==> src/rtl/cache_ctrl.sv <==
// rtl/cache_ctrl.sv - direct-mapped write-through cache controller
// Drives an external tag/data array; read misses refill the whole line from memory.
module cache_ctrl #(
  parameter int DATA_W          = 32,
  parameter int INDEX_W         = 5,
  parameter int TAG_W           = 6,
  parameter int WORDS_PER_BLOCK = 8,
  localparam int OFFSET_W       = $clog2(WORDS_PER_BLOCK),
  localparam int ADDR_W         = TAG_W + INDEX_W + OFFSET_W
) (
  input  logic                clk,
  input  logic                rst,
  input  logic                cpu_req,
  input  logic                cpu_we,
  input  logic [ADDR_W-1:0]   cpu_addr,
  input  logic [DATA_W-1:0]   cpu_wdata,
  output logic [DATA_W-1:0]   cpu_rdata,
  output logic                cpu_ready,
  output logic                mem_req,
  output logic                mem_we,
  output logic [ADDR_W-1:0]   mem_addr,
  output logic [DATA_W-1:0]   mem_wdata,
  input  logic [DATA_W-1:0]   mem_rdata,
  input  logic                mem_ack,
  output logic [INDEX_W-1:0]  index,
  output logic [OFFSET_W-1:0] word_sel,
  output logic                we_data,
  output logic                we_tag,
  output logic [TAG_W-1:0]    tag_in,
  output logic [DATA_W-1:0]   data_in,
  input  logic [TAG_W-1:0]    tag_out,
  input  logic                valid_out,
  input  logic [DATA_W-1:0]   data_out,
  output logic [15:0]         hit_cnt,
  output logic [15:0]         miss_cnt
);
  localparam logic [2:0] IDLE   = 3'd0;
  localparam logic [2:0] LOOKUP = 3'd1;
  localparam logic [2:0] REFILL = 3'd2;
  localparam logic [2:0] WMEM   = 3'd3;
  localparam logic [2:0] DONE   = 3'd4;

  logic [2:0]          state;
  logic [ADDR_W-1:0]   lat_addr;
  logic                lat_we;
  logic [DATA_W-1:0]   lat_wdata;
  logic [OFFSET_W-1:0] cnt;
  logic                refilled;
  logic [TAG_W-1:0]    lat_tag;
  logic [INDEX_W-1:0]  lat_index;
  logic [OFFSET_W-1:0] lat_word;
  logic                hit;
  logic                last_word;

  assign lat_tag   = lat_addr[ADDR_W-1 -: TAG_W];
  assign lat_index = lat_addr[OFFSET_W +: INDEX_W];
  assign lat_word  = lat_addr[OFFSET_W-1:0];
  assign hit       = valid_out && (tag_out == lat_tag);
  assign last_word = (cnt == OFFSET_W'(WORDS_PER_BLOCK - 1));

  // Array and memory strobes are pure decodes of state so a reset drops them at once.
  always_comb begin
    cpu_ready = 1'b0;
    mem_req   = 1'b0;
    mem_we    = 1'b0;
    mem_addr  = '0;
    mem_wdata = '0;
    index     = '0;
    word_sel  = '0;
    we_data   = 1'b0;
    we_tag    = 1'b0;
    tag_in    = '0;
    data_in   = '0;
    case (state)
      LOOKUP: begin
        index    = lat_index;
        word_sel = lat_word;
        data_in  = lat_wdata;
        we_data  = lat_we && hit;
      end
      REFILL: begin
        mem_req  = 1'b1;
        mem_addr = {lat_tag, lat_index, cnt};
        index    = lat_index;
        word_sel = cnt;
        tag_in   = lat_tag;
        data_in  = mem_rdata;
        we_data  = mem_ack;
        we_tag   = mem_ack && last_word;
      end
      WMEM: begin
        mem_req   = 1'b1;
        mem_we    = 1'b1;
        mem_addr  = lat_addr;
        mem_wdata = lat_wdata;
      end
      DONE: cpu_ready = 1'b1;
      default: ;
    endcase
  end

  always_ff @(posedge clk) begin
    if (!rst) begin
      state     <= IDLE;
      lat_addr  <= '0;
      lat_we    <= 1'b0;
      lat_wdata <= '0;
      cnt       <= '0;
      refilled  <= 1'b0;
      cpu_rdata <= '0;
      hit_cnt   <= '0;
      miss_cnt  <= '0;
    end else begin
      case (state)
        IDLE: begin
          if (cpu_req) begin
            lat_addr  <= cpu_addr;
            lat_we    <= cpu_we;
            lat_wdata <= cpu_wdata;
            refilled  <= 1'b0;
            state     <= LOOKUP;
          end
        end
        LOOKUP: begin
          if (lat_we) begin
            if (hit && hit_cnt != 16'hFFFF) hit_cnt <= hit_cnt + 16'd1;
            state <= WMEM;
          end else if (hit) begin
            cpu_rdata <= data_out;
            // The re-lookup that follows a refill was already counted as a miss.
            if (!refilled && hit_cnt != 16'hFFFF) hit_cnt <= hit_cnt + 16'd1;
            state <= DONE;
          end else begin
            if (miss_cnt != 16'hFFFF) miss_cnt <= miss_cnt + 16'd1;
            cnt   <= '0;
            state <= REFILL;
          end
        end
        REFILL: begin
          if (mem_ack) begin
            if (last_word) begin
              refilled <= 1'b1;
              state    <= LOOKUP;
            end else begin
              cnt <= cnt + 1'b1;
            end
          end
        end
        WMEM: if (mem_ack) state <= DONE;
        DONE: state <= IDLE;
        default: state <= IDLE;
      endcase
    end
  end
endmodule

==> config.mk <==
export PLATFORM = asap7
export DESIGN_NAME = cache_ctrl
export DESIGN_NICKNAME = d
export VERILOG_FILES = /design/src/rtl/cache_ctrl.sv
export SDC_FILE = /design/constraint.sdc
export NUM_CORES = 1
export LEC_CHECK = 0
export BUFFER_PORTS_ARGS = -buffer_cell BUFx4_ASAP7_75t_R
export CAP_MARGIN = 20
export CORE_MARGIN = 1
export CORE_UTILIZATION = 51
export CORNER = BC
export DETAILED_ROUTE_END_ITERATION = 8
export PLACE_DENSITY = 0.88
export SETUP_SLACK_MARGIN = 5.0
export SYNTH_ARGS = -nofsm -noshare
export SYNTH_HDL_FRONTEND = slang
export SYNTH_SLANG_ARGS = --single-unit
==> constraint.sdc <==
# times in ps, capacitances in fF
create_clock -name clk -period 271 [get_ports clk]
set_clock_uncertainty 20 [all_clocks]
set_input_delay 13.55 -clock clk [delete_from_list [all_inputs] [get_ports clk]]
set_output_delay 13.55 -clock clk [all_outputs]
set_load 5 [all_outputs]
==> asap7_excerpts/config.mk <==
# From asap7/config.mk (excerpt)
# A value set with ?= is a default, which the design's own settings replace.
export DONT_USE_CELLS          = *x1p*_ASAP7* *xp*_ASAP7*
export DONT_USE_CELLS          += SDF* ICG*
export MIN_ROUTING_LAYER       ?= M2
export MIN_CLK_ROUTING_LAYER   ?= M4
export MAX_ROUTING_LAYER       ?= M7
==> asap7_excerpts/tech.lef <==
# From asap7/lef/asap7_tech_1x_201209.lef (excerpt)
LAYER M2
  TYPE ROUTING ;
  DIRECTION HORIZONTAL ;
  WIDTH 0.018 ;
  PITCH 0.045 0.036 ;
END M2
LAYER M3
  TYPE ROUTING ;
  DIRECTION VERTICAL ;
  PITCH 0.036 ;
  WIDTH 0.018 ;
END M3
LAYER M4
  TYPE ROUTING ;
  DIRECTION HORIZONTAL ;
  PITCH 0.048 ;
  WIDTH 0.024 ;
END M4
LAYER M5
  TYPE ROUTING ;
  DIRECTION VERTICAL ;
  PITCH 0.048 ;
  WIDTH 0.024 ;
END M5
LAYER M6
  TYPE ROUTING ;
  DIRECTION HORIZONTAL ;
  PITCH 0.064 ;
  WIDTH 0.032 ;
END M6
LAYER M7
  TYPE ROUTING ;
  DIRECTION VERTICAL ;
  PITCH 0.064 ;
  WIDTH 0.032 ;
  TYPE ROUTING ;
  DIRECTION VERTICAL ;
END M7
# From asap7/lef/asap7sc7p5t_28_R_1x_220121a.lef (excerpt)
SITE asap7sc7p5t
  CLASS CORE ;
  SIZE 0.054 BY 0.270 ;
END asap7sc7p5t
==> asap7_excerpts/setRC.tcl <==
# From asap7/setRC.tcl (excerpt)
# kohm/um and fF/um, for estimates until the routed wires are extracted.
set_layer_rc -layer M2 -resistance 4.62311E-02 -capacitance 1.84542E-01
set_layer_rc -layer M3 -resistance 3.63251E-02 -capacitance 1.53955E-01
set_layer_rc -layer M4 -resistance 2.03083E-02 -capacitance 1.89434E-01
set_layer_rc -layer M5 -resistance 1.93005E-02 -capacitance 1.71593E-01
set_layer_rc -layer M6 -resistance 1.18619E-02 -capacitance 1.76146E-01
set_layer_rc -layer M7 -resistance 1.25311E-02 -capacitance 1.47030E-01
set_wire_rc -signal -resistance 3.23151E-02 -capacitance 1.73323E-01
set_wire_rc -clock -resistance 5.13971E-02 -capacitance 1.44549E-01
==> asap7_excerpts/cells.lib <==
/* An excerpt, not the whole library; the values are those that the flow read. Cells: for some kinds
   of gate, the type with the most total area after synthesis (run 1). It also covers part of the
   worst setup path after layout (run 1). Delay tables are given for some arcs of that path. All
   files have the units and conditions of the first. Other cells, attributes and tables are omitted.
   */
/* asap7/lib/NLDM/asap7sc7p5t_INVBUF_RVT_FF_nldm_220122.lib.gz */
library (asap7sc7p5t_INVBUF_RVT_FF_nldm_211120) {
  delay_model : table_lookup;
  capacitive_load_unit (1,ff);
  leakage_power_unit : "1pW";
  time_unit : "1ps";
  voltage_unit : "1V";
  nom_temperature : 0;
  nom_voltage : 0.77;
  operating_conditions (PVT_0P77V_0C) {
    process : 1;
    temperature : 0;
    voltage : 0.77;
  }
  lu_table_template (delay_template_7x7_x1) {
    variable_1 : input_net_transition;
    variable_2 : total_output_net_capacitance;
  }
  cell (BUFx2_ASAP7_75t_R) {
    area : 0.0729;
    pin (Y) {
      direction : output;
      function : "A";
      timing () {
        related_pin : "A";
        timing_sense : positive_unate;
        timing_type : combinational;
        cell_fall (delay_template_7x7_x1) {
          index_1 ("5, 10, 20, 40, 80, 160, 320");
          index_2 ("1.44, 2.88, 5.76, 11.52, 23.04, 46.08, 92.16");
          values ( \
            "13.3951, 15.6055, 19.421, 26.363, 39.8217, 66.6058, 120.096", \
            "15.033, 17.2451, 21.0313, 27.9712, 41.4448, 68.2199, 121.71", \
            "18.1586, 20.3794, 24.1683, 31.066, 44.5322, 71.325, 124.821", \
            "22.9131, 25.2633, 29.1814, 36.1697, 49.6531, 76.4239, 129.922", \
            "29.5341, 32.0679, 36.0939, 43.2757, 56.7233, 83.4518, 136.725", \
            "38.7051, 41.5085, 45.8997, 53.2235, 66.7106, 93.3994, 146.873", \
            "51.8613, 55.0698, 59.9474, 67.7138, 81.4166, 108.192, 161.789" \
          );
        }
      }
    }
    pin (A) {
      direction : input;
      capacitance : 0.577042;
    }
  }
}
/* asap7/lib/NLDM/asap7sc7p5t_OA_RVT_FF_nldm_211120.lib.gz */
library (asap7sc7p5t_OA_RVT_FF_nldm_211120) {
  lu_table_template (delay_template_7x7_x1) {
    variable_1 : input_net_transition;
    variable_2 : total_output_net_capacitance;
  }
  cell (OA211x2_ASAP7_75t_R) {
    area : 0.11664;
    leakage_power () {
      value : 109.87;
    }
    pin (Y) {
      direction : output;
      function : "(A1 * B * C) + (A2 * B * C)";
      timing () {
        related_pin : "A2";
        timing_sense : positive_unate;
        timing_type : combinational;
        cell_fall (delay_template_7x7_x1) {
          index_1 ("5, 10, 20, 40, 80, 160, 320");
          index_2 ("1.44, 2.88, 5.76, 11.52, 23.04, 46.08, 92.16");
          values ( \
            "22.2619, 25.0591, 29.6048, 37.3094, 51.3001, 78.3218, 131.979", \
            "23.5575, 26.3436, 30.8953, 38.6125, 52.609, 79.6357, 133.335", \
            "26.6167, 29.4031, 33.9049, 41.622, 55.6125, 82.6471, 136.315", \
            "32.2548, 35.0184, 39.5436, 47.3294, 61.2242, 88.2751, 141.917", \
            "40.6716, 43.6046, 48.3554, 56.2732, 70.4795, 97.5142, 151.143", \
            "52.8442, 56.0481, 61.1071, 69.2472, 83.2346, 110.642, 164.012", \
            "70.808, 74.3536, 79.8881, 88.4913, 102.952, 129.892, 183.625" \
          );
        }
      }
    }
    pin (A1) {
      direction : input;
      capacitance : 0.541166;
    }
    pin (A2) {
      direction : input;
      capacitance : 0.570419;
    }
    pin (B) {
      direction : input;
      capacitance : 0.437017;
    }
    pin (C) {
      direction : input;
      capacitance : 0.447261;
    }
  }
}
/* asap7/lib/NLDM/asap7sc7p5t_SIMPLE_RVT_FF_nldm_211120.lib.gz */
library (asap7sc7p5t_SIMPLE_RVT_FF_nldm_250407) {
  cell (NAND2x1_ASAP7_75t_R) {
    area : 0.08748;
    cell_leakage_power : 73.0228;
    leakage_power () {
      value : 73.0228;
    }
    pin (Y) {
      direction : output;
      function : "(!A) + (!B)";
    }
    pin (A) {
      direction : input;
      capacitance : 1.07898;
    }
    pin (B) {
      direction : input;
      capacitance : 1.08055;
    }
  }
}
/* asap7/lib/NLDM/asap7sc7p5t_SEQ_RVT_FF_nldm_220123.lib */
library (asap7sc7p5t_SEQ_RVT_FF_nldm_220123) {
  cell (DFFHQNx1_ASAP7_75t_R) {
    area : 0.2916;
    leakage_power () {
      value : 150.698;
    }
    pin (QN) {
      direction : output;
      function : "IQN";
    }
    pin (CLK) {
      direction : input;
      capacitance : 0.52201;
    }
    pin (D) {
      direction : input;
      capacitance : 0.62135;
    }
    ff (IQN,IQNN) {
      clocked_on : "CLK";
      next_state : "!D";
    }
  }
}
-- The excerpt's cells in the synthesized netlist (run 1)
- cells by type (cell ; count ; total area (µm²)):
    DFFHQNx1 ; 118 ; 34.409
    OA211x2 ; 91 ; 10.614
    NAND2x1 ; 59 ; 5.161
    BUFx2 ; 47 ; 3.426
    types not in the excerpt (35) ; 435 ; 39.395
    all cells ; 750 ; 93.006

-- Worst setup path after layout (run 1), arc by arc
With extracted wires. A load is pins plus wire; the timer also models wire resistance, so a delay can differ from the table's value at that load.
- path kind: flip-flop to flip-flop
- clock arrival at the launching flip-flop: 61.3 ps
- arc by arc (cell ; pins ; edge in and out ; wire delay to the input (ps) ; input slew (ps) ; load capacitance (fF) ; arc delay (ps)):
    DFFHQNx2 ; CLK->QN ; rise->rise ; 0.0 ; 12.2 ; 5.36 ; 50.2
    XNOR2x2 ; A->Y ; rise->fall ; 0.8 ; 29.0 ; 4.50 ; 34.1
    OR3x1 ; B->Y ; fall->fall ; 1.0 ; 17.9 ; 3.64 ; 30.5
    OR4x2 ; C->Y ; fall->fall ; 0.5 ; 24.0 ; 24.90 ; 60.5
    OA211x2 ; A2->Y ; fall->fall ; 13.8 ; 88.6 ; 1.59 ; 42.2
    BUFx2 ; A->Y ; fall->fall ; 0.3 ; 13.9 ; 1.65 ; 16.5
- arrival time: 312.0 ps
- data required time: 307.4 ps
- slack: -4.6 ps

==> results.json, run 1 <==
{
  "leakagePower_nw": 103,
  "critical_path.startpoint_type": "flip-flop",
  "yosys_register_bits": 118,
  "synth_cell_type_count": 39,
  "hold-worst-slack_ps": 3.39,
  "synthesis.area_per_instance_um2": 0.124,
  "timing.critical_path.arrival_ps": 312,
  "ys.flop_type": "DFFHQNx1_ASAP7_75t_R",
  "groute.usage.overall": 0.144,
  "cts_root_buf": "BUFx4_ASAP7_75t_R",
  "critical_path_cell_by_cell": "XNOR2x2, OR3x1, OR4x2, OA211x2, BUFx2",
  "timing.critical_path.from": "lat_addr[10]",
  "failed_checks": "negative setup slack",
  "routed_wirelength_mm": 3.40,
  "final_hold_viol_count": 0,
  "grt_max_degree": 65,
  "min-delay-start": "mem_ack",
  "hold_path_class": "in -> reg",
  "period_needed_ps": 276,
  "grt_pass1_wl_mm": 4.55,
  "clk_latency_ps": 61,
  "power_switching_share": 0.284,
  "dieWidth_um": 15.5,
  "power_frac_comb": 0.307,
  "synth-async-reset-ratio": 0,
  "switchingPower_w": 0.000705,
  "tritoncts": "built",
  "num_antenna_cells": 0,
  "outcome": "complete, but fails checks",
  "post_drt_wl_per_cell_um": 2.35,
  "clockBufferDepth": 2,
  "critical-path-slowest-cell": "OR4x2_ASAP7_75t_R",
  "vias": 10352,
  "area_growth_syn_to_layout_pct": 63.1,
  "max_slew.worst_pin.slew_ps": 103,
  "design.die.area_um2": 240,
  "overflow": 0,
  "intPower_w": 0.00178,
  "layout_nets": 1458,
  "layout.cells.most_common": "BUFx2_ASAP7_75t_R",
  "post-route-period-util": 1.02,
  "row_cnt": 49,
  "place.port_buffers": 282,
  "first_global_vias": 8944,
  "cp-end-kind": "flip-flop",
  "drc": 0,
  "post_route_cells_drive_above_1_share": 0.624,
  "critPathMaxFanout": 32,
  "crit_type": "reg -> reg",
  "drt_pass1_iterations": 5,
  "syn-cell-area_um2": 93.0,
  "route.antenna.remaining_nets": 0,
  "syn_nets": 872,
  "weighted_congestion_reported_at_the_end_of_routability_driven_placement": 0.575,
  "final.fill_count": 564,
  "final-max-slew-violation-count": 0,
  "start_util": 0.523,
  "h_tree_levels": 4,
  "ys_seq_area_frac": 0.370,
  "share_seq_of_total_power": 0.312,
  "drv_cap": 0,
  "drt-initial-drc-count": 273,
  "clk_transition_reported_paths_ps": 12,
  "clkPwrFrac": 0.382,
  "crit-reg2reg-launch": "lat_addr[10]",
  "worst_ir_drop_vdd_mv": 7.28,
  "max_slew_margin": 0.677,
  "finalSetupViolations": 15,
  "hpwlAfterDp_mm": 1.80,
  "fraction_of_the_core_area_covered_by_cells_at_the_end_of_the_flow": 0.853,
  "multiInputGateArea_um2": 47.7,
  "die_h_um": 15.5,
  "cpPeakStageDelay_ps": 60,
  "seqCellArea_um2": 34.5,
  "floorplan.core_area_um2": 178,
  "worstPathRequired_ps": 307,
  "yosys_warnings": 1,
  "final.setup.worst_slack_ps": -4.56,
  "cts.sink_count": 118,
  "tritoncts_buffer_count": 17,
  "post_synth_inst_count": 750,
  "achievable-frequency_mhz": 3630,
  "ioPinCount": 283,
  "power_density_nw_per_um2": 16400,
  "unrepaired_setup_endpoints_after_global_routing": "true",
  "final_cell_mix": "BUFx2_ASAP7_75t_R (327), BUFx4_ASAP7_75t_R (283), INVx1_ASAP7_75t_R (112), DFFHQNx1_ASAP7_75t_R (111), OA211x2_ASAP7_75t_R (91)",
  "vias_per_cell": 7.16
}
-- power by group through the flow --
| stage | sequential (W) | combinational [W] | clock (W) |
|---|---|---|---|
| after floorplan | 0.000779 | 0.000444 | 0 |
| after global placement | 0.000790 | 0.000583 | 0 |
| after detailed placement | 0.000791 | 0.000585 | 0 |
| after CTS | 0.000772 | 0.000681 | 0.000940 |
| after global routing | 0.000774 | 0.000778 | 0.000969 |
| final | 0.000773 | 0.000761 | 0.000948 |
-- worst max-delay path: cells and delay by family (launching register included) --
family          cells  cell delay [ps]
flops               1               50
buf+inv             1               16
xor+xnor            1               34
compound gates      1               42
simple gates        2               91
-- kinds of logic (layout without fill, tap and decap cells) --
| logic type | Yosys count | after routing | share of synthesized area |
|---|---|---|---|
| flip-flops | 118 | 118 | 0.370 |
| XOR/XNOR | 9 | 9 | 0.0165 |
| AO/OA/AOI/OAI | 213 | 213 | 0.263 |
| AND/OR/NAND/NOR | 232 | 232 | 0.231 |
| buffers and inverters | 178 | 776 | 0.120 |
-- metrics by stage --
| stage | total power (W) | std cells | TNS [ps] | cell area, um2 | setup slack, ps |
|---|---|---|---|---|---|
| after global placement | 0.00137 | 1081 | 0 | 120 | 23.4 |
| after floorplan | 0.00122 | 750 | 0 | 93.0 | 47.7 |
| after CTS | 0.00239 | 1340 | 0 | 143 | 5.10 |
| final | 0.00248 | 1446 | -29.5 | 152 | -4.56 |
| after global routing | 0.00252 | 1446 | -9.66 | 152 | -2.27 |
| after detailed placement | 0.00138 | 1081 | 0 | 120 | 22.4 |
-- sequential cells by signal (all words and copies together), names as in the netlist, 3 cells and up --
signal / cells
cpu_rdata: 32
state: 3
lat_wdata: 32
lat_addr: 14
cnt: 3
miss_cnt: 16
hit_cnt: 16
-- cell type report --
class / count / share of cell area
timing repair buffer: 630 / 0.363
multi-input combinational: 454 / 0.314
sequential: 118 / 0.228
clock buffer: 30 / 0.0418
inverter: 115 / 0.0338
tap: 98 / 0.0188
clock inverter: 1 / 0.000481
-- synthesized netlist by cell type, types with 2 or more instances --
master                count  area (um2)
NAND2x1_ASAP7_75t_R      59        5.16
OR4x1_ASAP7_75t_R        23        2.35
DFFHQNx1_ASAP7_75t_R    118        34.4
AND5x1_ASAP7_75t_R        8       0.933
XOR2x1_ASAP7_75t_R        3       0.525
OR2x2_ASAP7_75t_R         2       0.175
NOR2x1_ASAP7_75t_R       34        2.97
AND2x2_ASAP7_75t_R       52        4.55
AND4x1_ASAP7_75t_R        3       0.306
AO32x1_ASAP7_75t_R       35        4.08
INVx2_ASAP7_75t_R         2       0.117
AND3x1_ASAP7_75t_R       20        1.75
OR5x1_ASAP7_75t_R         5       0.583
BUFx2_ASAP7_75t_R        47        3.43
BUFx12f_ASAP7_75t_R       3       0.787
XNOR2x2_ASAP7_75t_R       3       0.481
OA211x2_ASAP7_75t_R      91        10.6
AO21x1_ASAP7_75t_R       53        4.64
AOI21x1_ASAP7_75t_R       6       0.700
AO31x2_ASAP7_75t_R        4       0.933
AOI221x1_ASAP7_75t_R      6        1.22
BUFx6f_ASAP7_75t_R       12        1.75
OR3x1_ASAP7_75t_R        18        1.57
INVx1_ASAP7_75t_R       112        4.90
XNOR2x1_ASAP7_75t_R       3       0.525
OA21x2_ASAP7_75t_R        2       0.204
NOR3x1_ASAP7_75t_R        3       0.481
OAI21x1_ASAP7_75t_R       3       0.350
OAI22x1_ASAP7_75t_R       2       0.292
AO21x2_ASAP7_75t_R        8       0.816
AOI211x1_ASAP7_75t_R      2       0.350
-- layer usage --
metal  track usage  wire length, um
M7               0                0
M6               0                0
M5          0.0452              144
M4          0.0580              460
M3           0.295             1750
M2           0.304             1040
-- path summary, 6_finish.rpt --
kind	to	slack, ps	cells past startpoint
max reg2reg	cpu_rdata[1]	-5	5
min	refilled	3	5
max	cpu_rdata[1]	-5	5
min reg2reg	hit_cnt[15]	19	1
-- repair_timing --
item,CTS,global route
hold buffers,226,99
setup endpoints to repair,67,54
pin swaps,0,2
setup buffers,2,7
resized for setup,12,11
hold endpoints to repair,99,95
(Power assumes the default switching activity.)
==> run 2: changes to the inputs <==
--- a/config.mk
+++ b/config.mk
@@ -5,13 +5,14 @@
 export SDC_FILE = /design/constraint.sdc
 export NUM_CORES = 1
 export LEC_CHECK = 0
+export ABC_AREA = 0
 export BUFFER_PORTS_ARGS = -buffer_cell BUFx4_ASAP7_75t_R
 export CAP_MARGIN = 20
 export CORE_MARGIN = 1
-export CORE_UTILIZATION = 51
+export CORE_UTILIZATION = 32
 export CORNER = BC
 export DETAILED_ROUTE_END_ITERATION = 8
-export PLACE_DENSITY = 0.88
+export PLACE_DENSITY = 0.62
 export SETUP_SLACK_MARGIN = 5.0
 export SYNTH_ARGS = -nofsm -noshare
 export SYNTH_HDL_FRONTEND = slang
==> results.json, run 2 (synthesis gave the netlist of run 1 again) <==
{
  "numPlacedInstances": 1119,
  "power_density_nw_per_um2": 15200,
  "max_slew_margin": 0.726,
  "clk_transition_reported_paths_ps": 11,
  "hpwlAfterDp_mm": 1.95,
  "die_h_um": 19.0,
  "preCtsSetupSlack_ps": 24.7,
  "critical_path.startpoint_type": "flip-flop",
  "post_drt_wl_per_cell_um": 2.02,
  "registers_with_the_most_flip_flops": "cpu_rdata (32), lat_wdata (32)",
  "cp-end-kind": "output port",
  "cts_root_buf": "BUFx4_ASAP7_75t_R",
  "design.die.area_um2": 363,
  "clk_latency_ps": 62,
  "final_cell_mix": "BUFx2_ASAP7_75t_R (324), BUFx4_ASAP7_75t_R (283), DFFHQNx1_ASAP7_75t_R (115), INVx1_ASAP7_75t_R (111), OA211x2_ASAP7_75t_R (91)",
  "critPathMaxFanout": 32,
  "critical_path_cell_by_cell": "BUFx6f, AND3x4, BUFx12f, AO32x1, BUFx4",
  "timing.critical_path.buf_inv": 3,
  "worst_ir_drop_vdd_mv": 4.69,
  "dr_wl_m4_um": 340,
  "crit_type": "reg -> out",
  "vias_per_cell": 6.44,
  "cpPeakStageDelay_ps": 40,
  "multiInputGateArea_um2": 47.8,
  "start_util": 0.327,
  "dieWidth_um": 19.0,
  "period_needed_ps": 264,
  "routed_wirelength_mm": 3.00,
  "tritoncts_buffer_count": 17,
  "leakagePower_nw": 103,
  "clockBufferDepth": 2,
  "critPathTopFamily": "buffers and inverters",
  "outcome": "complete, no violations",
  "h_tree_levels": 4,
  "worstPathRequired_ps": 237,
  "row_cnt": 62,
  "layout.cells.most_common": "BUFx2_ASAP7_75t_R",
  "crit-reg2reg-launch": "lat_we",
  "num_antenna_cells": 0,
  "weighted_congestion_reported_at_the_end_of_routability_driven_placement": 0.557,
  "drv_cap": 0,
  "drt-initial-drc-count": 243,
  "achievable-frequency_mhz": 3790,
  "min-delay-start": "tag_out[3]",
  "area_growth_syn_to_layout_pct": 64.0,
  "wl_m3_mm": 1.39,
  "unrepaired_setup_endpoints_after_global_routing": "false",
  "overflow": 0,
  "drc": 0,
  "final.fill_count": 1361,
  "post-route-period-util": 0.973,
  "first_global_vias": 8774,
  "cts.sink_count": 118,
  "timing.critical_path.arrival_ps": 230,
  "floorplan.core_area_um2": 285,
  "ioPinCount": 283,
  "final_hold_viol_count": 0,
  "seqCellArea_um2": 34.5,
  "grt_max_degree": 49,
  "post_route_cells_drive_above_1_share": 0.626,
  "max_slew.worst_pin.slew_ps": 87.5,
  "post_route_non_filler_standard_cell_count": 1484,
  "final-max-slew-violation-count": 0,
  "grt_pass1_wl_mm": 4.38,
  "finalSetupViolations": 0,
  "tritoncts": "built",
  "groute.usage.overall": 0.0923,
  "hold_path_class": "in -> reg",
  "drt-m2-wl_mm": 1.10,
  "vias": 9564,
  "drt_pass1_iterations": 4,
  "fin_setup_tns_ps": 0,
  "layout_nets": 1469,
  "critical-path-slowest-cell": "DFFHQNx1_ASAP7_75t_R",
  "route.antenna.remaining_nets": 0,
  "timing.critical_path.from": "state[1]",
  "final.setup.worst_slack_ps": 7.32,
  "design_power_total_w": 0.00232,
  "place.port_buffers": 282
}
[run 2: worst min-delay path, cell delays in order]
cell and delay [ps]:
BUFx4_ASAP7_75t_R 17, OAI21x1_ASAP7_75t_R 13, NOR3x2_ASAP7_75t_R 12, AOI21x1_ASAP7_75t_R 22
AOI221x1_ASAP7_75t_R 13
[run 2: worst paths after layout]
kind | endpoint | slack (ps) | cells after the start
setup / recovery | data_in[7] | 7 | 5
hold / removal | miss_cnt[8] | 0.8 | 5
setup reg to reg | cpu_rdata[21] | 18 | 7
hold reg to reg | hit_cnt[15] | 19 | 1
[run 2: cell type report]
type                    instances  area share
multi-input cells             454       0.313
well taps                     124      0.0237
clock buffers                  23      0.0300
repair buffers                641       0.369
clock inverters                 9     0.00487
inverters                     115      0.0337
flip-flops and latches        118       0.226
[run 2: stage by stage]
stage,util,hold slack (ps),instance area (um2)
2_1_floorplan,-,-1.91,93.0
3_3_place_gp,0.428,18.2,122
3_5_place_dp,0.428,18.6,122
4_1_cts,0.509,-42.6,145
5_1_grt,0.536,0.757,153
6_report,0.536,0.834,153
[run 2: routing by layer]
layer | up-vias | track usage | share of wire
M1 | 3799 | - | -
M2 | 4964 | 0.200 | 0.37
M3 | 644 | 0.179 | 0.46
M4 | 157 | 0.0434 | 0.11
M5 | 0 | 0.0301 | 0.054
M6 | 0 | 0 | 0
M7 | - | 0 | 0
[run 2: timing repair]
item,4_1_cts,5_1_grt
setup buffers,3,5
hold endpoints to repair,91,88
setup endpoints to repair,37,44
hold buffers,234,89
cloned,0,2
pin swaps,0,8
resized for setup,10,12
[run 2: where the power goes]
group | total (W) | leakage (nW) | switching (W) | internal, W
sequential | 0.000764 | 19.4 | 0.0000301 | 0.000734
combinational | 0.000761 | 78.9 | 0.000364 | 0.000397
clock | 0.000795 | 4.88 | 0.000307 | 0.000487
total | 0.00232 | 103 | 0.000701 | 0.00162
==> run 3: changes to the inputs <==
--- a/config.mk
+++ b/config.mk
@@ -6,13 +6,14 @@
 export NUM_CORES = 1
 export LEC_CHECK = 0
 export ABC_AREA = 0
-export BUFFER_PORTS_ARGS = -buffer_cell BUFx4_ASAP7_75t_R
+export BUFFER_PORTS_ARGS = -buffer_cell BUFx2_ASAP7_75t_R
 export CAP_MARGIN = 20
 export CORE_MARGIN = 1
-export CORE_UTILIZATION = 32
+export CORE_UTILIZATION = 51
 export CORNER = BC
+export CTS_CLUSTER_SIZE = 24
 export DETAILED_ROUTE_END_ITERATION = 8
-export PLACE_DENSITY = 0.62
+export PLACE_DENSITY = 0.88
 export SETUP_SLACK_MARGIN = 5.0
 export SYNTH_ARGS = -nofsm -noshare
 export SYNTH_HDL_FRONTEND = slang
==> results.json, run 3 (synthesis gave the netlist of run 1 again) <==
{
  "final_cell_mix": "BUFx2_ASAP7_75t_R (664), DFFHQNx1_ASAP7_75t_R (114), INVx1_ASAP7_75t_R (111), OA211x2_ASAP7_75t_R (91), NAND2x1_ASAP7_75t_R (59)",
  "final-max-slew-violation-count": 0,
  "drv_cap": 0,
  "worst_ir_drop_vdd_mv": 6.61,
  "tritoncts_buffer_count": 17,
  "die_h_um": 15.5,
  "clk_latency_ps": 62,
  "max_slew.worst_pin.slew_ps": 100,
  "drt-initial-drc-count": 272,
  "hpwlAfterDp_mm": 1.80,
  "cts.sink_count": 118,
  "min-delay-start": "data_out[27]",
  "crit_type": "reg -> out",
  "layout.cells.most_common": "BUFx2_ASAP7_75t_R",
  "rr_endpoint": "cpu_rdata[13]",
  "overflow": 0,
  "ioPinCount": 283,
  "failed_checks": "negative setup slack",
  "finalSetupViolations": 12,
  "post_drt_wl_per_cell_um": 2.51,
  "drt_pass1_iterations": 6,
  "crit-reg2reg-launch": "lat_addr[8]",
  "cp-end-kind": "output port",
  "worstPathRequired_ps": 237,
  "hold_path_class": "in -> reg",
  "achievable-frequency_mhz": 3660,
  "design.die.area_um2": 240,
  "dieWidth_um": 15.5,
  "grt_pass1_wl_mm": 4.65,
  "registers_with_the_most_flip_flops": "cpu_rdata (32), lat_wdata (32)",
  "vias": 11102,
  "weighted_congestion_reported_at_the_end_of_routability_driven_placement": 0.577,
  "critical_path.startpoint_type": "flip-flop",
  "critPathMaxFanout": 34,
  "drc": 0,
  "post-route-period-util": 1.01,
  "final.fill_count": 595,
  "row_cnt": 49,
  "tritoncts": "built",
  "cts_root_buf": "BUFx4_ASAP7_75t_R",
  "h_tree_levels": 4,
  "holdPathEnd": "cpu_rdata[27]",
  "outcome": "complete, but fails checks",
  "power_density_nw_per_um2": 16500,
  "groute.usage.overall": 0.147,
  "timing.critical_path.arrival_ps": 240,
  "unrepaired_setup_endpoints_after_global_routing": "true",
  "hold_depth": 6,
  "clockBufferDepth": 2,
  "final_hold_viol_count": 0,
  "design_power_total_w": 0.00244,
  "place.port_buffers": 282,
  "period_needed_ps": 273,
  "first_global_vias": 9155,
  "area_growth_syn_to_layout_pct": 59.3,
  "post_route_non_filler_standard_cell_count": 1515,
  "r2r_setup_slack_ps": 5,
  "floorplan.core_area_um2": 178,
  "vias_per_cell": 7.33,
  "final.setup.worst_slack_ps": -2.45,
  "grt_max_degree": 43,
  "route.antenna.remaining_nets": 0,
  "max_slew_margin": 0.687,
  "routed_wirelength_mm": 3.80,
  "leakagePower_nw": 95.3,
  "layout_nets": 1526,
  "worst_r2r_path_cells": 6,
  "start_util": 0.523,
  "num_antenna_cells": 0,
  "clk_transition_reported_paths_ps": 12,
  "numPlacedInstances": 1087,
  "post_route_cells_drive_above_1_share": 0.640
}
run 3: worst max-delay path, stage by stage (launching register included):
cell and delay, ps:
DFFHQNx1_ASAP7_75t_R 39, BUFx3_ASAP7_75t_R 19, INVx5_ASAP7_75t_R 7, AND3x1_ASAP7_75t_R 19, BUFx5_ASAP7_75t_R 24, AND2x2_ASAP7_75t_R 26
BUFx2_ASAP7_75t_R 20
run 3: worst max path at each step:
stage                          to  cells after the start         start  slack (ps)
detailed placement  cpu_rdata[27]                      4  lat_addr[12]          23
global placement    cpu_rdata[14]                      4  lat_addr[12]          27
CTS                       we_data                      5  lat_addr[11]           6
floorplan            cpu_rdata[0]                      7  lat_addr[12]          48
global route        mem_wdata[12]                      6      state[1]          -1
finish              mem_wdata[12]                      6      state[1]          -2
run 3: final cells by class:
type	count	area (um2)	area share
multi-input combinational	454	47.8	0.323
sequential	118	34.5	0.233
clock buffer	22	5.23	0.0353
timing repair buffer	698	51.8	0.349
inverter	115	5.13	0.0346
clock inverter	10	0.904	0.00610
tap	98	2.86	0.0193
run 3: repair_timing:
action | 4_1_cts | 5_1_grt
setup endpoints to repair | 69 | 69
resized for setup | 7 | 12
endpoints found under the hold margin | 99 | 79
hold buffers | 228 | 154
setup buffers | 5 | 9
pin swaps | 0 | 2
run 3: per-stage QoR:
step | instance area [um2] | TNS [ps] | hold WS [ps] | worst slack [ps] | utilization
2_1_floorplan | 93.0 | 0 | -1.91 | 47.7 | -
3_3_place_gp | 112 | 0 | 15.9 | 26.8 | 0.631
3_5_place_dp | 112 | 0 | 16.0 | 22.6 | 0.631
4_1_cts | 136 | 0 | -24.9 | 5.82 | 0.762
5_1_grt | 148 | -3.76 | 0.935 | -1.07 | 0.833
6_report | 148 | -15.7 | 2.74 | -2.45 | 0.833
run 3: metal layers:
metal	wire length (um)	share of wire	GRT usage
M5	229	0.060	0.0467
M4	572	0.15	0.0649
M3	1930	0.51	0.297
M6	0	0	0
M7	0	0	0
M2	1070	0.28	0.305
run 3: where the power goes:
part / switching, W / internal (W)
logic: 0.000402 / 0.000362
registers: 0.0000332 / 0.000734
clock network: 0.000333 / 0.000577
